[config.mk]
export PLATFORM = asap7
export DESIGN_NAME = piso_shift_tx_flat
export DESIGN_NICKNAME = d
export VERILOG_FILES = /design/src/rtl/piso_shift_tx_pkg.sv /design/src/rtl/piso_shift_tx_if.sv /design/src/rtl/piso_shift_tx_bit_counter.sv /design/src/rtl/piso_shift_tx.sv /design/src/flat_wrapper.sv
export SDC_FILE = /design/constraint.sdc
export NUM_CORES = 1
export LEC_CHECK = 0
export BUFFER_PORTS_ARGS = -buffer_cell BUFx2_ASAP7_75t_R
export CORE_MARGIN = 1
export CORE_UTILIZATION = 59
export CORNER = BC
export CTS_BUF_LIST = BUFx16f_ASAP7_75t_R
export DETAILED_ROUTE_END_ITERATION = 12
export PLACE_DENSITY = 0.84
export SYNTH_ARGS = -nofsm -noshare
export SYNTH_HDL_FRONTEND = slang
export SYNTH_HIERARCHICAL = 1
export SYNTH_MINIMUM_KEEP_SIZE = 0
export SYNTH_SLANG_ARGS = --single-unit
[constraint.sdc]
# times in ps, capacitances in fF
create_clock -name CLK -period 360 [get_ports CLK]
set_clock_uncertainty 10 [all_clocks]
set_input_delay 18 -clock CLK [delete_from_list [all_inputs] [get_ports CLK]]
set_output_delay 18 -clock CLK [all_outputs]
set_load 1 [all_outputs]
[src/rtl/piso_shift_tx_pkg.sv]
// piso_shift_tx_pkg
// Shared types and helpers for the parallel-in/serial-out transmitter.
//   state_t      : frame FSM states (PARITY is only reachable when
//                  PISO_SHIFT_TX_PARITY_EN is defined)
//   CNT_W        : bit-counter width for the default 8-bit word
//   cnt_width()  : bit-counter width for an arbitrary word length
//   even_parity(): XOR-reduction of a word, zero-extended to MAX_W bits
package piso_shift_tx_pkg;

    typedef enum logic [1:0] {
        IDLE   = 2'd0,
        SHIFT  = 2'd1,
        PARITY = 2'd2
    } state_t;

    localparam int DEF_WIDTH = 8;
    localparam int CNT_W     = $clog2(DEF_WIDTH);

    // Widest word the parity helper accepts; narrower words are zero-extended,
    // which leaves the XOR unchanged.
    localparam int MAX_W = 64;

    function automatic int cnt_width(input int w);
        return $clog2(w);
    endfunction

    function automatic logic even_parity(input logic [MAX_W-1:0] w);
        return ^w;
    endfunction

endpackage

[src/rtl/piso_shift_tx_if.sv]
// piso_shift_tx_if
// Handshake and serial-link signals of the transmitter.
//   Ce        : bit strobe (source -> tx)
//   Din       : parallel word (source -> tx)
//   Din_valid : Din holds a word (source -> tx)
//   Din_ready : tx accepts Din this cycle (tx -> source)
//   Qout      : serial bit (tx -> link)
//   Qvalid    : Qout carries a frame bit (tx -> link)
//   Done      : one-cycle end-of-frame pulse (tx -> source)
// master = data source / link side, slave = transmitter.
interface piso_shift_tx_if #(
    parameter int WIDTH = 8
);
    logic             Ce;
    logic [WIDTH-1:0] Din;
    logic             Din_valid;
    logic             Din_ready;
    logic             Qout;
    logic             Qvalid;
    logic             Done;

    modport master (
        output Ce, Din, Din_valid,
        input  Din_ready, Qout, Qvalid, Done
    );

    modport slave (
        input  Ce, Din, Din_valid,
        output Din_ready, Qout, Qvalid, Done
    );
endinterface

[src/rtl/piso_shift_tx_bit_counter.sv]
// piso_bit_counter
// Ce-gated bit counter for the transmitter.
//   clk_i      : clock
//   rst_ni     : asynchronous active-low reset (count -> 0)
//   clr_i      : synchronous clear to 0 (highest priority)
//   load_i     : synchronous load of load_val_i
//   load_val_i : value taken on load
//   ce_i       : bit strobe
//   inc_i      : count request; advances only when ce_i is also high
//   tc_o       : count equals TC
module piso_bit_counter #(
    parameter int               CNT_W = 3,
    parameter logic [CNT_W-1:0] TC    = {CNT_W{1'b1}}
) (
    input  logic             clk_i,
    input  logic             rst_ni,
    input  logic             clr_i,
    input  logic             load_i,
    input  logic [CNT_W-1:0] load_val_i,
    input  logic             ce_i,
    input  logic             inc_i,
    output logic             tc_o
);

    logic [CNT_W-1:0] cnt_q;

    // Count register: clear beats load beats strobed increment.
    always_ff @(posedge clk_i or negedge rst_ni) begin
        if (!rst_ni) begin
            cnt_q <= '0;
        end else if (clr_i) begin
            cnt_q <= '0;
        end else if (load_i) begin
            cnt_q <= load_val_i;
        end else if (ce_i && inc_i) begin
            cnt_q <= cnt_q + CNT_W'(1);
        end else begin
            cnt_q <= cnt_q;
        end
    end

    // Terminal-count flag straight off the register.
    always_comb begin
        tc_o = (cnt_q == TC);
    end

endmodule

[src/rtl/piso_shift_tx.sv]
// piso_shift_tx
// Parallel-in, serial-out transmitter. A WIDTH-bit word is accepted over a
// valid/ready handshake and sent one bit per Ce-high clock edge on Qout.
// Qout/Qvalid/Done are registered; Din_ready is combinational so that a new
// word can be taken on the edge that consumes the last bit of the current one.
//   CLK  : clock, rising edge
//   RST  : asynchronous active-low reset
//   bus  : piso_shift_tx_if.slave (Ce, Din, Din_valid, Din_ready, Qout,
//          Qvalid, Done)
// Parameters: WIDTH (>=2) word length, MSB_FIRST (1 = Din[WIDTH-1] first).
// Optional: define PISO_SHIFT_TX_PARITY_EN to append an even-parity bit after
// the data bits (frame cost becomes WIDTH+1 strobes).
module piso_shift_tx
    import piso_shift_tx_pkg::*;
#(
    parameter int WIDTH     = 8,
    parameter int MSB_FIRST = 1
) (
    input  logic CLK,
    input  logic RST,
    piso_shift_tx_if.slave bus
);

    localparam int             CW   = cnt_width(WIDTH);
    localparam logic [CW-1:0]  LAST = CW'(WIDTH - 1);

    state_t           state_q;
    logic [WIDTH-1:0] shreg_q;
    logic             qout_q;
    logic             qvalid_q;
    logic             done_q;
`ifdef PISO_SHIFT_TX_PARITY_EN
    logic             par_q;
`endif

    logic             accept_s;
    logic             ready_s;
    logic             frame_end_s;
    logic             cnt_tc_s;
    logic             cnt_clr_s;
    logic             cnt_inc_s;
    logic             first_bit_s;
    logic             next_bit_s;
    logic [WIDTH-1:0] shreg_shift_s;

    // Output-end selection: first bit of a new word and the bit that becomes
    // current after one shift.
    always_comb begin
        if (MSB_FIRST != 0) begin
            first_bit_s   = bus.Din[WIDTH-1];
            next_bit_s    = shreg_q[WIDTH-2];
            shreg_shift_s = {shreg_q[WIDTH-2:0], 1'b0};
        end else begin
            first_bit_s   = bus.Din[0];
            next_bit_s    = shreg_q[1];
            shreg_shift_s = {1'b0, shreg_q[WIDTH-1:1]};
        end
    end

    // Handshake and frame-end decode. The frame ends on the strobe that
    // consumes the last bit on the wire (data bit, or parity bit if enabled).
    always_comb begin
`ifdef PISO_SHIFT_TX_PARITY_EN
        frame_end_s = (state_q == PARITY) && bus.Ce;
`else
        frame_end_s = (state_q == SHIFT) && bus.Ce && cnt_tc_s;
`endif
        ready_s   = (state_q == IDLE) || frame_end_s;
        accept_s  = bus.Din_valid && ready_s;
        cnt_clr_s = accept_s || frame_end_s;
        cnt_inc_s = (state_q == SHIFT) && !cnt_tc_s;
    end

    piso_bit_counter #(
        .CNT_W (CW),
        .TC    (LAST)
    ) u_cnt (
        .clk_i      (CLK),
        .rst_ni     (RST),
        .clr_i      (cnt_clr_s),
        .load_i     (1'b0),
        .load_val_i ({CW{1'b0}}),
        .ce_i       (bus.Ce),
        .inc_i      (cnt_inc_s),
        .tc_o       (cnt_tc_s)
    );

    // Frame FSM with shift register and registered serial outputs.
    always_ff @(posedge CLK or negedge RST) begin
        if (!RST) begin
            state_q  <= IDLE;
            shreg_q  <= '0;
            qout_q   <= 1'b0;
            qvalid_q <= 1'b0;
            done_q   <= 1'b0;
`ifdef PISO_SHIFT_TX_PARITY_EN
            par_q    <= 1'b0;
`endif
        end else begin
            done_q <= 1'b0;
            case (state_q)
                IDLE: begin
                    if (accept_s) begin
                        state_q  <= SHIFT;
                        shreg_q  <= bus.Din;
                        qout_q   <= first_bit_s;
                        qvalid_q <= 1'b1;
`ifdef PISO_SHIFT_TX_PARITY_EN
                        par_q    <= even_parity(MAX_W'(bus.Din));
`endif
                    end else begin
                        qout_q   <= 1'b0;
                        qvalid_q <= 1'b0;
                    end
                end
                SHIFT: begin
                    if (bus.Ce && !cnt_tc_s) begin
                        shreg_q <= shreg_shift_s;
                        qout_q  <= next_bit_s;
                    end else if (bus.Ce) begin
`ifdef PISO_SHIFT_TX_PARITY_EN
                        state_q <= PARITY;
                        qout_q  <= par_q;
`else
                        done_q <= 1'b1;
                        if (accept_s) begin
                            shreg_q  <= bus.Din;
                            qout_q   <= first_bit_s;
                            qvalid_q <= 1'b1;
                        end else begin
                            state_q  <= IDLE;
                            qout_q   <= 1'b0;
                            qvalid_q <= 1'b0;
                        end
`endif
                    end else begin
                        qout_q <= qout_q;
                    end
                end
`ifdef PISO_SHIFT_TX_PARITY_EN
                PARITY: begin
                    if (bus.Ce) begin
                        done_q <= 1'b1;
                        if (accept_s) begin
                            state_q  <= SHIFT;
                            shreg_q  <= bus.Din;
                            qout_q   <= first_bit_s;
                            qvalid_q <= 1'b1;
                            par_q    <= even_parity(MAX_W'(bus.Din));
                        end else begin
                            state_q  <= IDLE;
                            qout_q   <= 1'b0;
                            qvalid_q <= 1'b0;
                        end
                    end else begin
                        qout_q <= qout_q;
                    end
                end
`endif
                default: begin
                    state_q  <= IDLE;
                    qout_q   <= 1'b0;
                    qvalid_q <= 1'b0;
                end
            endcase
        end
    end

    assign bus.Din_ready = ready_s;
    assign bus.Qout      = qout_q;
    assign bus.Qvalid    = qvalid_q;
    assign bus.Done      = done_q;

endmodule

[src/flat_wrapper.sv]
// flat-port wrapper written by rule: the top's interface ports become plain ports
module piso_shift_tx_flat import piso_shift_tx_pkg::*;
#(
    parameter int WIDTH     = 8,
    parameter int MSB_FIRST = 1
)
  (CLK, RST, bus_Ce, bus_Din, bus_Din_valid, bus_Din_ready, bus_Qout, bus_Qvalid, bus_Done);
  piso_shift_tx_if #(.WIDTH(WIDTH)) bus_i ();
  input  logic CLK;
  input  logic RST;
  input wire logic [$bits(bus_i.Ce)-1:0] bus_Ce;
  input wire logic [$bits(bus_i.Din)-1:0] bus_Din;
  input wire logic [$bits(bus_i.Din_valid)-1:0] bus_Din_valid;
  output wire logic [$bits(bus_i.Din_ready)-1:0] bus_Din_ready;
  output wire logic [$bits(bus_i.Qout)-1:0] bus_Qout;
  output wire logic [$bits(bus_i.Qvalid)-1:0] bus_Qvalid;
  output wire logic [$bits(bus_i.Done)-1:0] bus_Done;
  assign bus_i.Ce = bus_Ce;
  assign bus_i.Din = bus_Din;
  assign bus_i.Din_valid = bus_Din_valid;
  assign bus_Din_ready = bus_i.Din_ready;
  assign bus_Qout = bus_i.Qout;
  assign bus_Qvalid = bus_i.Qvalid;
  assign bus_Done = bus_i.Done;
  piso_shift_tx #(.WIDTH(WIDTH), .MSB_FIRST(MSB_FIRST)) u_core (.CLK(CLK), .RST(RST), .bus(bus_i));
endmodule
# Yosys cells after proc, flatten, opt, wreduce, memory -nomap -nowiden
# Cells that the tools add are included.
# word_totals
ff_bits	16
inputBits	12
out_inout_bits	4
word_cells	51
# classes
addsub	1
n_eq_ne	7
muxes	22
n_reduce_logical	15
# ops
operator	count
8-bit 2-to-1 mux	3
8-bit case mux with 2 select lines	1
1-bit 2-to-1 mux	9
2-bit 2-to-1 mux	4
1-bit logical AND	6
3-bit 2-to-1 mux	2
2-bit != test, second input constant	3
1-bit case mux with 2 select lines	2
2-bit case mux with 2 select lines	1
2-bit AND reduction	2
4-bit AND reduction	1
2-bit nonzero test	2
3-bit by 1-bit adder with 3-bit output, second input constant	1
3-bit == test, second input constant	1
3-bit != test, second input constant	1
2-bit by 1-bit == test with 1-bit output, second input constant	1
2-bit logical NOT	1
1-bit logical OR	2
2-bit by 1-bit != test with 1-bit output, second input constant	1
1-bit logical NOT	1

# Longest topological paths before layout
# Gate-level depths: netlist (run 1).
# logic_depth
ltp_word	9
depth_mapped	8
depth_no_buf	7

# Hierarchy
# The synthesis (run 1) kept the hierarchy.
# modules_own_cells
mod	n_inst	cells_each	area_per_inst_um2	seq_area_each_um2
piso_shift_tx	1	59	8.763	4.170
piso_bit_counter	1	26	3.485	1.137

# Worst setup path before layout (run 1)
# No wires, ideal clock.
# synth_path
path_type	register -> register
from	reg u_core.u_cnt.cnt_q[1]
to	reg u_core.u_cnt.cnt_q[0]
setup_ps	5.9
arrival_time_ps	197.1
required_time_ps	344.1
setup_slack_ps	147.0
path_stages_with_launch	9
path_buffers	1
period_less_slack_ps	213.0
cell_sequence	DFFASRHQNx1 OR3x1 INVx1 AO21x1 BUFx3 AND2x4 OR2x2 INVx1 OA211x2
# synth_between
elab_chain_cells	6
elab_cells_between_ends	10
classes_between	eq/ne (1); mux (1); reduce/logical (8)
# synth_rtl
item	line_no	text
from (decl)	piso_shift_tx_bit_counter.sv:25	logic [CNT_W-1:0] cnt_q;
from (signal assigned)	piso_shift_tx_bit_counter.sv:34	cnt_q <= load_val_i;
from (signal assigned)	piso_shift_tx_bit_counter.sv:36	cnt_q <= cnt_q + CNT_W'(1);
from (signal assigned)	piso_shift_tx_bit_counter.sv:38	cnt_q <= cnt_q;
3-bit == test *	piso_shift_tx_bit_counter.sv:44	tc_o = (cnt_q == TC);
named net u_core.cnt_tc_s	piso_shift_tx.sv:39	logic cnt_tc_s;
1-bit logical AND *	piso_shift_tx.sv:66	frame_end_s = (state_q == SHIFT) && bus.Ce && cnt_tc_s;
1-bit logical OR *	piso_shift_tx.sv:68	ready_s = (state_q == IDLE) || frame_end_s;
named net bus_Din_ready	flat_wrapper.sv:14	output wire logic [$bits(bus_i.Din_ready)-1:0] bus_Din_ready;
1-bit logical AND *	piso_shift_tx.sv:69	accept_s = bus.Din_valid && ready_s;
1-bit logical OR *	piso_shift_tx.sv:70	cnt_clr_s = accept_s || frame_end_s;
named net u_core.cnt_clr_s	piso_shift_tx.sv:40	logic cnt_clr_s;
3-bit 2-to-1 mux or 2-bit nonzero test (tied branches)	-	
# Mark *: on every way through the listed nets, which the timed path passes. The rest lies on a longest branch.
# A chain may end at the register's enable or synchronous reset.

# Worst setup path after layout (run 1)
# layout_path
from	reg u_core.u_cnt.cnt_q[1]
to	reg u_core.u_cnt.cnt_q[0]
# layout_between
elab_chain_cells	6
elab_cells_between_ends	10
classes_between	eq/ne (1); mux (1); reduce/logical (8)
# layout_rtl
item	line_no
3-bit == test *	piso_shift_tx_bit_counter.sv:44
named net u_core.cnt_tc_s	piso_shift_tx.sv:39
1-bit logical AND *	piso_shift_tx.sv:66
1-bit logical OR	piso_shift_tx.sv:68
1-bit logical AND	piso_shift_tx.sv:69
1-bit logical OR *	piso_shift_tx.sv:70
named net u_core.cnt_clr_s	piso_shift_tx.sv:40
3-bit 2-to-1 mux or 2-bit nonzero test (tied branches)	-
# Marks and branches as above.

==> results.json, run 1 <==
{
  "outcome": "completed",
  "finalHoldViolations": 0,
  "htree_levels": 1,
  "slew_viol_final": 0,
  "yosysMostFrequentCell": "DFFASRHQNx1",
  "pre_cts_ws_ps": 139,
  "path_clk_slew_ps": 7,
  "timing.final.crit_share_pct": 62.7,
  "syn-cell-area_um2": 12.2,
  "grt_use_m4_pct": 2.38,
  "p_leak_nw": 7.58,
  "cts_resized": 0,
  "worst_setup_path_end_kind": "flop",
  "path_max_fanout": 8,
  "ys_async_sr_fraction_pct": 100,
  "setup_viol": 0,
  "drt-initial-drc-count": 7,
  "power_switching_uw": 101,
  "avgViaCountPerCell": 5.68,
  "grt_use_total_pct": 6.75,
  "row_count": 16,
  "rsz0062_at_grt": "no",
  "grtUsagem3_pct": 12.3,
  "yosysTopAreaCell": "DFFASRHQNx1",
  "antenna_left": 0,
  "cp-start-kind": "flop",
  "ys_types": 27,
  "slew-limit-headroom_pct": 77.5,
  "avgSynthCellArea_um2": 0.144,
  "cp.required_ps": 373,
  "crit_type": "flop to flop",
  "worstMarginPinSlew_ps": 71.9,
  "synth_area_leaders": "DFFASRHQNx1, AOI22x1, OA21x2",
  "clkPwrFrac_pct": 32.6,
  "vias": 886,
  "power.density_mw_per_mm2": 19700,
  "synth_common_cells": "DFFASRHQNx1, INVx1, NAND2x1",
  "ir_drop_uv": 5830,
  "clk_latency_ps": 28,
  "cts.sinks": 14,
  "ys_seq_area_share_pct": 43.3,
  "drive_gt1_share_pct": 37.1,
  "die_area_um2": 43.0,
  "arrival_ps": 239,
  "final_nets": 137,
  "wl_per_cell_um": 1.38,
  "ios": 16,
  "initial_core_util_pct": 63.3,
  "n_antenna_cell": 0,
  "hold_path_class": "primary input to flop",
  "syn_inst": 85,
  "clock_path_buffers": 2,
  "grt_pass1_vias": 800,
  "busiest_layer": "M2",
  "post-dp-hpwl_um": 146,
  "post-route-min-period_ps": 226,
  "ys_warn_count": 34,
  "grt_overflow": 0,
  "fp.dieW_um": 6.56,
  "gp_congestion": 0.479,
  "timing.fmax_mhz": 4430,
  "ctsHoldBuffers": 9,
  "max_cap_viol_count": 0,
  "cts-root-buf": "BUFx16f",
  "numCtsBuffers": 3,
  "synthFlopType": "DFFASRHQNx1",
  "portBuffers": 15,
  "p_seq_share_pct": 35.0,
  "core_area_um2": 19.4,
  "cts_setup_buffers": 0,
  "areaGrowthSynthToFinish_pct": 31.5,
  "setup_slack_ps": 134,
  "synth_seq_cells": 14,
  "grt_pass1_wl_um": 353,
  "gr-usage-m2_pct": 14.9,
  "switching_share_pct": 31.8,
  "route.detailed.drc": 0,
  "routed_wl_um": 216,
  "fp.dieH_um": 6.56,
  "setup_tns_ps": 0,
  "grt_max_degree": 15,
  "drtPass1Iterations": 3,
  "comb_power_share_pct": 32.4,
  "cts_tree": "done",
  "p_int_uw": 216,
  "synth_top_cell_area_share_pct": 43.3
}
## cell type report
cell class | instances | area, um2
Multi-Input combinational cell | 50 | 5.70
Sequential cell | 14 | 5.31
Fill cell | 71 | 3.25
Timing Repair Buffer | 24 | 1.75
Clock buffer | 3 | 0.962
Tap cell | 32 | 0.933
Tie cell | 19 | 0.831
Inverter | 13 | 0.569
Clock inverter | 1 | 0.0583
## path summary, 6_finish.rpt
path | startpoint | end | slack (ps) | cells after the start
setup / recovery | u_core/u_cnt/cnt_q[1] | u_core/u_cnt/cnt_q[0] | 134 | 7
setup reg to reg | u_core/u_cnt/cnt_q[1] | u_core/u_cnt/cnt_q[0] | 134 | 7
max in group asynchronous | RST | u_core/shreg_q[6] | 321 | 3
hold reg to reg | u_core/bus.Qvalid | u_core/bus.Qvalid | 29 | 1
min in group asynchronous | RST | u_core/u_cnt/cnt_q[1] | 8 | 3
hold / removal | bus_Ce | u_core/bus.Done | 3 | 2
## registers in the layout (all words and copies together) (netlist names)
| signal | cells |
|---|---|
| u_core/state_q | 1 |
| u_core/shreg_q | 7 |
| u_core/bus.Done | 1 |
| u_core/u_cnt/cnt_q | 3 |
| u_core/bus.Qout | 1 |
| u_core/bus.Qvalid | 1 |
## cell usage in the layout, fill, tap and decap left out
cell type    netlist  layout
BUFx2              1      24
DFFASRHQNx1       14      14
TIEHIx1            2      14
INVx1             13      13
NAND2x1            8       8
OA21x2             7       7
AOI22x1            6       6
AO32x1             5       5
TIELOx1            1       5
NOR2x1             4       4
BUFx16f            0       3
OAI21x1            3       3
AO21x1             2       2
AND2x2             2       2
AO31x2             2       2
INVx2              0       1
AND3x1             1       1
NOR2x2             1       1
AND2x4             1       1
OR2x2              1       1
OAI22x1            1       1
OR3x4              1       1
OA22x2             1       1
OR3x1              1       1
AO21x2             1       1
AOI21x1            1       1
OA211x2            1       1
## worst max-delay path: stages (launching register included)
cell and delay, ps:
DFFASRHQNx1 54, OR3x1 25, INVx1 18, AO21x1 30
AND2x4 25, OR2x2 21, INVx1 10, OA211x2 28
## through the flow
step	area [um2]	hold slack (ps)	instances	util (%)	total power, mW
floorplan	12.9	-8.90	101	-	0.195
global placement	14.4	12.5	143	74.5	0.208
detailed placement	14.4	12.6	143	74.5	0.210
CTS	16.1	1.52	156	83.2	0.316
global route	16.1	2.99	156	83.2	0.324
finish	16.1	2.81	156	83.2	0.317
## power groups by stage
stage | Sequential (mW) | Clock [mW] | Combinational (mW)
after floorplan | 0.107 | 0 | 0.0879
after global placement | 0.110 | 0 | 0.0979
after detailed placement | 0.111 | 0 | 0.0991
after CTS | 0.111 | 0.103 | 0.102
after global routing | 0.112 | 0.106 | 0.107
final | 0.111 | 0.103 | 0.103
## metal layers
metal | wire [um] | vias up | share of wire [%]
M1 | - | 346 | -
M2 | 79 | 462 | 37
M3 | 100 | 68 | 46
M4 | 25 | 10 | 12
M5 | 10 | 0 | 4.6
M6 | 0 | 0 | 0
M7 | 0 | - | 0
## cell families after synthesis
family                 synth area share [%]
DFF                                    43.3
buffers and inverters                  9.05
AOI/OAI and AO/OA                      31.0
and+or+nand+nor                        15.6
other                                  1.07
No activity file was read; power rests on OpenSTA's default activity.
==> run 2: changes to the inputs <==
- CORE_UTILIZATION: 59 -> 50
- PLACE_DENSITY: 0.84 -> 0.76
- clock period: 360 -> 193 ps (I/O delays scaled with it)
==> run 2 against run 1 <==
Effect of this change: utilization decreased by 11 points; sequential share of layout area decreased by 2.2 points; register-to-register slack got worse by 130 ps; combinational power increased by 130%; largest cell class unchanged; highest routed layer unchanged.
==> results.json, run 2 (synthesis gave the netlist of run 1 again) <==
{
  "cp-start-kind": "flop",
  "setup_viol": 0,
  "ir_drop_uv": 13300,
  "timing.final.crit_share_pct": 96.4,
  "drive_gt1_share_pct": 43.7,
  "path_clk_slew_ps": 7,
  "antenna_left": 0,
  "crit_type": "flop to flop",
  "critPathBufInv": 1,
  "top_register": "u_core/shreg_q",
  "cts_tree": "done",
  "grt_use_total_pct": 6.54,
  "numCtsBuffers": 3,
  "cts_resized": 0,
  "path_max_fanout": 8,
  "initial_core_util_pct": 51.3,
  "multi_input_area_um2": 5.79,
  "placed_area_um2": 15.2,
  "cp_top_family": "simple AND/OR/NAND/NOR gates",
  "final_nets": 148,
  "fp.dieH_um": 6.95,
  "cts-root-buf": "BUFx16f",
  "row_count": 18,
  "die_area_um2": 48.3,
  "grt_pass1_vias": 943,
  "cts.sinks": 14,
  "rsz0062_at_grt": "no",
  "areaGrowthSynthToFinish_pct": 40.8,
  "clk_latency_ps": 28,
  "slew-limit-headroom_pct": 85.6,
  "worst_setup_path_end_kind": "flop",
  "register_area_um2": 5.31,
  "arrival_ps": 199,
  "layout_common_cells": "BUFx2, DFFASRHQNx1, TIEHIx1, INVx1, NAND2x1",
  "hold_path_class": "primary input to flop",
  "cp.required_ps": 206,
  "final_cell_area_um2": 17.2,
  "totalPowerFinal_uw": 626,
  "avgViaCountPerCell": 5.48,
  "max_cap_viol_count": 0,
  "grt_pass1_wl_um": 409,
  "slew_viol_final": 0,
  "post-route-min-period_ps": 186,
  "drtPass1Iterations": 2,
  "htree_levels": 1,
  "fillers": 128,
  "drt-initial-drc-count": 9,
  "power.density_mw_per_mm2": 36300,
  "path_cells": "OR3x1 > INVx2 > AO21x1 > AND2x4 > OR2x6 > NOR2x1 > AO32x1",
  "top_regs": "u_core/shreg_q x7, u_core/u_cnt/cnt_q x3",
  "post-dp-hpwl_um": 171,
  "final_common_cell": "BUFx2",
  "outcome": "completed",
  "routed_wl_um": 238,
  "finalHoldViolations": 0,
  "p_leak_nw": 8.54,
  "cts_setup_buffers": 0,
  "grt_max_degree": 15,
  "grt_overflow": 0,
  "route.detailed.drc": 0,
  "gp_congestion": 0.488,
  "ctsHoldBuffers": 14,
  "timing.fmax_mhz": 5370,
  "n_antenna_cell": 0,
  "ios": 16,
  "largest_register_ffs": 7,
  "fp.dieW_um": 6.95,
  "core_area_um2": 23.9,
  "worstMarginPinSlew_ps": 46.1,
  "vias": 937,
  "portBuffers": 15,
  "slowest_delay_ps": 42,
  "clock_path_buffers": 2,
  "crit_slowest_cell": "DFFASRHQNx1",
  "wl_per_cell_um": 1.39
}
[run 2: worst reg2reg max path: stages, from the launching register on]
cell and delay (ps):
DFFASRHQNx1 42, OR3x1 25, INVx2 12, AO21x1 19
AND2x4 22, OR2x6 21, NOR2x1 8, AO32x1 23
[run 2: per-layer routing]
metal / share of wire (%) / track usage [%] / routed length [um]
M7: 0 / 0 / 0
M6: 0 / 0 / 0
M5: 2.9 / 2.70 / 7
M4: 9.7 / 2.89 / 23
M3: 50 / 12.7 / 118
M2: 37 / 13.9 / 88
[run 2: area by class of cell]
type / instances / share of cell area [%]
Tap cell: 36 / 6.09
Multi-Input combinational cell: 50 / 33.6
Clock buffer: 3 / 5.58
Tie cell: 19 / 4.82
Inverter: 13 / 3.55
Timing Repair Buffer: 35 / 15.3
Clock inverter: 1 / 0.338
Sequential cell: 14 / 30.8
[run 2: through the flow]
| stage | TNS [ps] | utilization [%] | std cells | worst slack, ps | hold slack [ps] |
|---|---|---|---|---|---|
| final | 0 | 72.2 | 171 | 6.91 | 0.801 |
| after global routing | 0 | 72.2 | 171 | 4.52 | 1.32 |
| after CTS | 0 | 72.2 | 171 | 8.33 | 0.907 |
| after detailed placement | 0 | 63.7 | 153 | 9.80 | 4.41 |
| after global placement | 0 | 63.7 | 153 | 13.3 | 4.08 |
| after floorplan | -23.5 | - | 101 | -8.39 | -17.3 |
[run 2: path summary, 6_finish.rpt]
path                                         end                  start  slack [ps]  depth (start not counted)
hold / removal                 u_core/shreg_q[3]             bus_Din[3]         0.8                          4
min in group asynchronous      u_core/shreg_q[3]                    RST          10                          4
max in group asynchronous      u_core/shreg_q[2]                    RST         151                          4
setup reg to reg           u_core/u_cnt/cnt_q[1]  u_core/u_cnt/cnt_q[1]           7                          7
setup / recovery           u_core/u_cnt/cnt_q[1]  u_core/u_cnt/cnt_q[1]           7                          7
hold reg to reg                u_core/shreg_q[2]      u_core/shreg_q[2]          29                          1
[run 2: where the power goes]
group	internal, mW	switching, mW	total (mW)
logic	0.122	0.117	0.239
registers	0.164	0.0296	0.193
clock network	0.143	0.0509	0.194
==> run 3: changes to the inputs <==
- CORE_UTILIZATION: 50 -> 52
- CTS_BUF_LIST: BUFx16f_ASAP7_75t_R -> BUFx2_ASAP7_75t_R BUFx4_ASAP7_75t_R BUFx8_ASAP7_75t_R
- PLACE_DENSITY: 0.76 -> 0.79
- SLEW_MARGIN: default -> 20
==> run 3 against run 2 <==
Effect of this change: clock power is 58% lower; worst setup slack worse by 0.097 ps; final cell count increased by 4.1%; global-route usage grew 0.31 points; via count up 5.3%; critical path depth shrank 2; sequential share of layout area about the same; combinational power increased by 3%; register-to-register slack better by 4 ps; utilization increased by 5.9 points.
==> results.json, run 3 (synthesis gave the netlist of run 1 again) <==
{
  "cts_setup_buffers": 0,
  "grt_max_degree": 15,
  "clk_latency_ps": 31,
  "worstMarginPinSlew_ps": 44.6,
  "max_cap_viol_count": 0,
  "setup_viol": 0,
  "startpoint": "u_core/u_cnt/cnt_q[1]",
  "fin_util_pct": 78.1,
  "fp.dieW_um": 6.85,
  "clkPwrFrac_pct": 15.7,
  "drtPass1Iterations": 4,
  "largest_register_ffs": 7,
  "avgViaCountPerCell": 5.54,
  "post-route-min-period_ps": 186,
  "ios": 16,
  "cp.depth": 5,
  "cp-start-kind": "flop",
  "path_clk_slew_ps": 19,
  "p_int_uw": 334,
  "initial_core_util_pct": 55.5,
  "layout_common_cells": "BUFx2, DFFASRHQNx1, TIEHIx1, INVx1, NAND2x1",
  "route.detailed.drc": 0,
  "slew-limit-headroom_pct": 86.1,
  "timing.fmax_mhz": 5370,
  "clock_path_buffers": 2,
  "die_area_um2": 47.0,
  "slew_viol_final": 0,
  "final_common_cell": "BUFx2",
  "cts_resized": 0,
  "outcome": "completed",
  "final_nets": 157,
  "busiest_layer": "M2",
  "gp_congestion": 0.485,
  "path_max_fanout": 5,
  "comb_power_share_pct": 47.5,
  "top_register": "u_core/shreg_q",
  "finalHoldViolations": 0,
  "cp.required_ps": 173,
  "numCtsBuffers": 3,
  "grt_overflow": 0,
  "hold_path_class": "primary input to flop",
  "n_antenna_cell": 0,
  "post-dp-hpwl_um": 161,
  "ctsHoldBuffers": 22,
  "p_seq_share_pct": 36.9,
  "fp.dieH_um": 6.85,
  "crit_slowest_cell": "DFFASRHQNx1",
  "gr-usage-m2_pct": 14.5,
  "cp_top_family": "flip-flops",
  "row_count": 17,
  "grt_pass1_wl_um": 424,
  "grt_use_m4_pct": 1.97,
  "htree_levels": 1,
  "crit_type": "flop to output pin",
  "worst_setup_path_end_kind": "output pin",
  "timing.final.crit_share_pct": 96.5,
  "drive_gt1_share_pct": 47.2,
  "rrSetupSlack_ps": 11,
  "whs_ps": 3.02,
  "rsz0062_at_grt": "no",
  "slowest_delay_ps": 46,
  "drt-initial-drc-count": 34,
  "switching_share_pct": 35.6,
  "power_switching_uw": 185,
  "cts-root-buf": "BUFx2",
  "grt_use_total_pct": 6.85,
  "routed_wl_um": 248,
  "portBuffers": 15,
  "ir_drop_uv": 12700,
  "antenna_left": 0,
  "p_leak_nw": 8.25,
  "core_area_um2": 22.1,
  "cts.sinks": 14,
  "vias": 987,
  "top_regs": "u_core/shreg_q x7, u_core/u_cnt/cnt_q x3",
  "critPathBufInv": 3,
  "arrival_ps": 167,
  "endpoint": "bus_Din_ready",
  "cts_tree": "done",
  "areaGrowthSynthToFinish_pct": 40.7,
  "grt_pass1_vias": 996,
  "reg2regPathDepth": 7,
  "timing.rr.start": "u_core/u_cnt/cnt_q[1]",
  "wl_per_cell_um": 1.39,
  "path_cells": "OR3x1 > INVx2 > AO21x1 > BUFx3 > BUFx2",
  "grtUsagem3_pct": 14.5,
  "r2r-end": "u_core/shreg_q[3]",
  "power.density_mw_per_mm2": 30100
}
[run 3: through the flow]
| stage | TNS (ps) | power, mW | setup WS, ps | area [um2] | instances |
|---|---|---|---|---|---|
| final | 0 | 0.519 | 6.81 | 17.2 | 178 |
| after global routing | 0 | 0.533 | 4.13 | 17.2 | 178 |
| after CTS | 0 | 0.517 | 8.63 | 17.2 | 178 |
| after detailed placement | 0 | 0.422 | 16.5 | 15.2 | 152 |
| after global placement | 0 | 0.419 | 19.3 | 15.2 | 152 |
| after floorplan | -23.5 | 0.369 | -8.39 | 13.1 | 101 |
[run 3: power groups by stage]
stage / Combinational (mW) / Clock (mW) / Sequential [mW]
after floorplan: 0.169 / 0 / 0.200
after global routing: 0.257 / 0.0826 / 0.193
after CTS: 0.245 / 0.0810 / 0.191
final: 0.247 / 0.0813 / 0.191
after global placement: 0.226 / 0 / 0.193
after detailed placement: 0.228 / 0 / 0.194
[run 3: worst min path at each step]
stage	startpoint	end	slack, ps	depth (start not counted)
2_1_floorplan	RST	u_core/bus.Done	-17	0
3_3_place_gp	RST	u_core/bus.Done	4	1
3_5_place_dp	RST	u_core/bus.Done	4	1
4_1_cts	bus_Ce	u_core/bus.Done	2	3
5_1_grt	bus_Ce	u_core/bus.Done	4	3
6_report	bus_Ce	u_core/bus.Done	3	3
[run 3: worst register-to-register path, delay by kind of cell (launching register included)]
family | cells | stage delay (ps)
AND/OR/NAND/NOR | 3 | 53
flip-flops | 1 | 46
AO/OA/AOI/OAI | 2 | 31
buffers and inverters | 2 | 30
[run 3: layout make-up]
| class | instances | area, um2 |
|---|---|---|
| clock buffers | 4 | 0.394 |
| fillers | 103 | 4.83 |
| inverters | 13 | 0.612 |
| multi-input cells | 50 | 5.79 |
| flip-flops and latches | 14 | 5.31 |
| well taps | 34 | 0.991 |
| tie cells | 19 | 0.831 |
| repair buffers | 44 | 3.31 |
[run 3: per-layer routing]
layer	wire [um]	vias up	share of wire [%]
M1	-	386	-
M2	81	507	33
M3	127	86	51
M4	29	8	12
M5	9	0	3.6
M6	0	0	0
M7	0	-	0
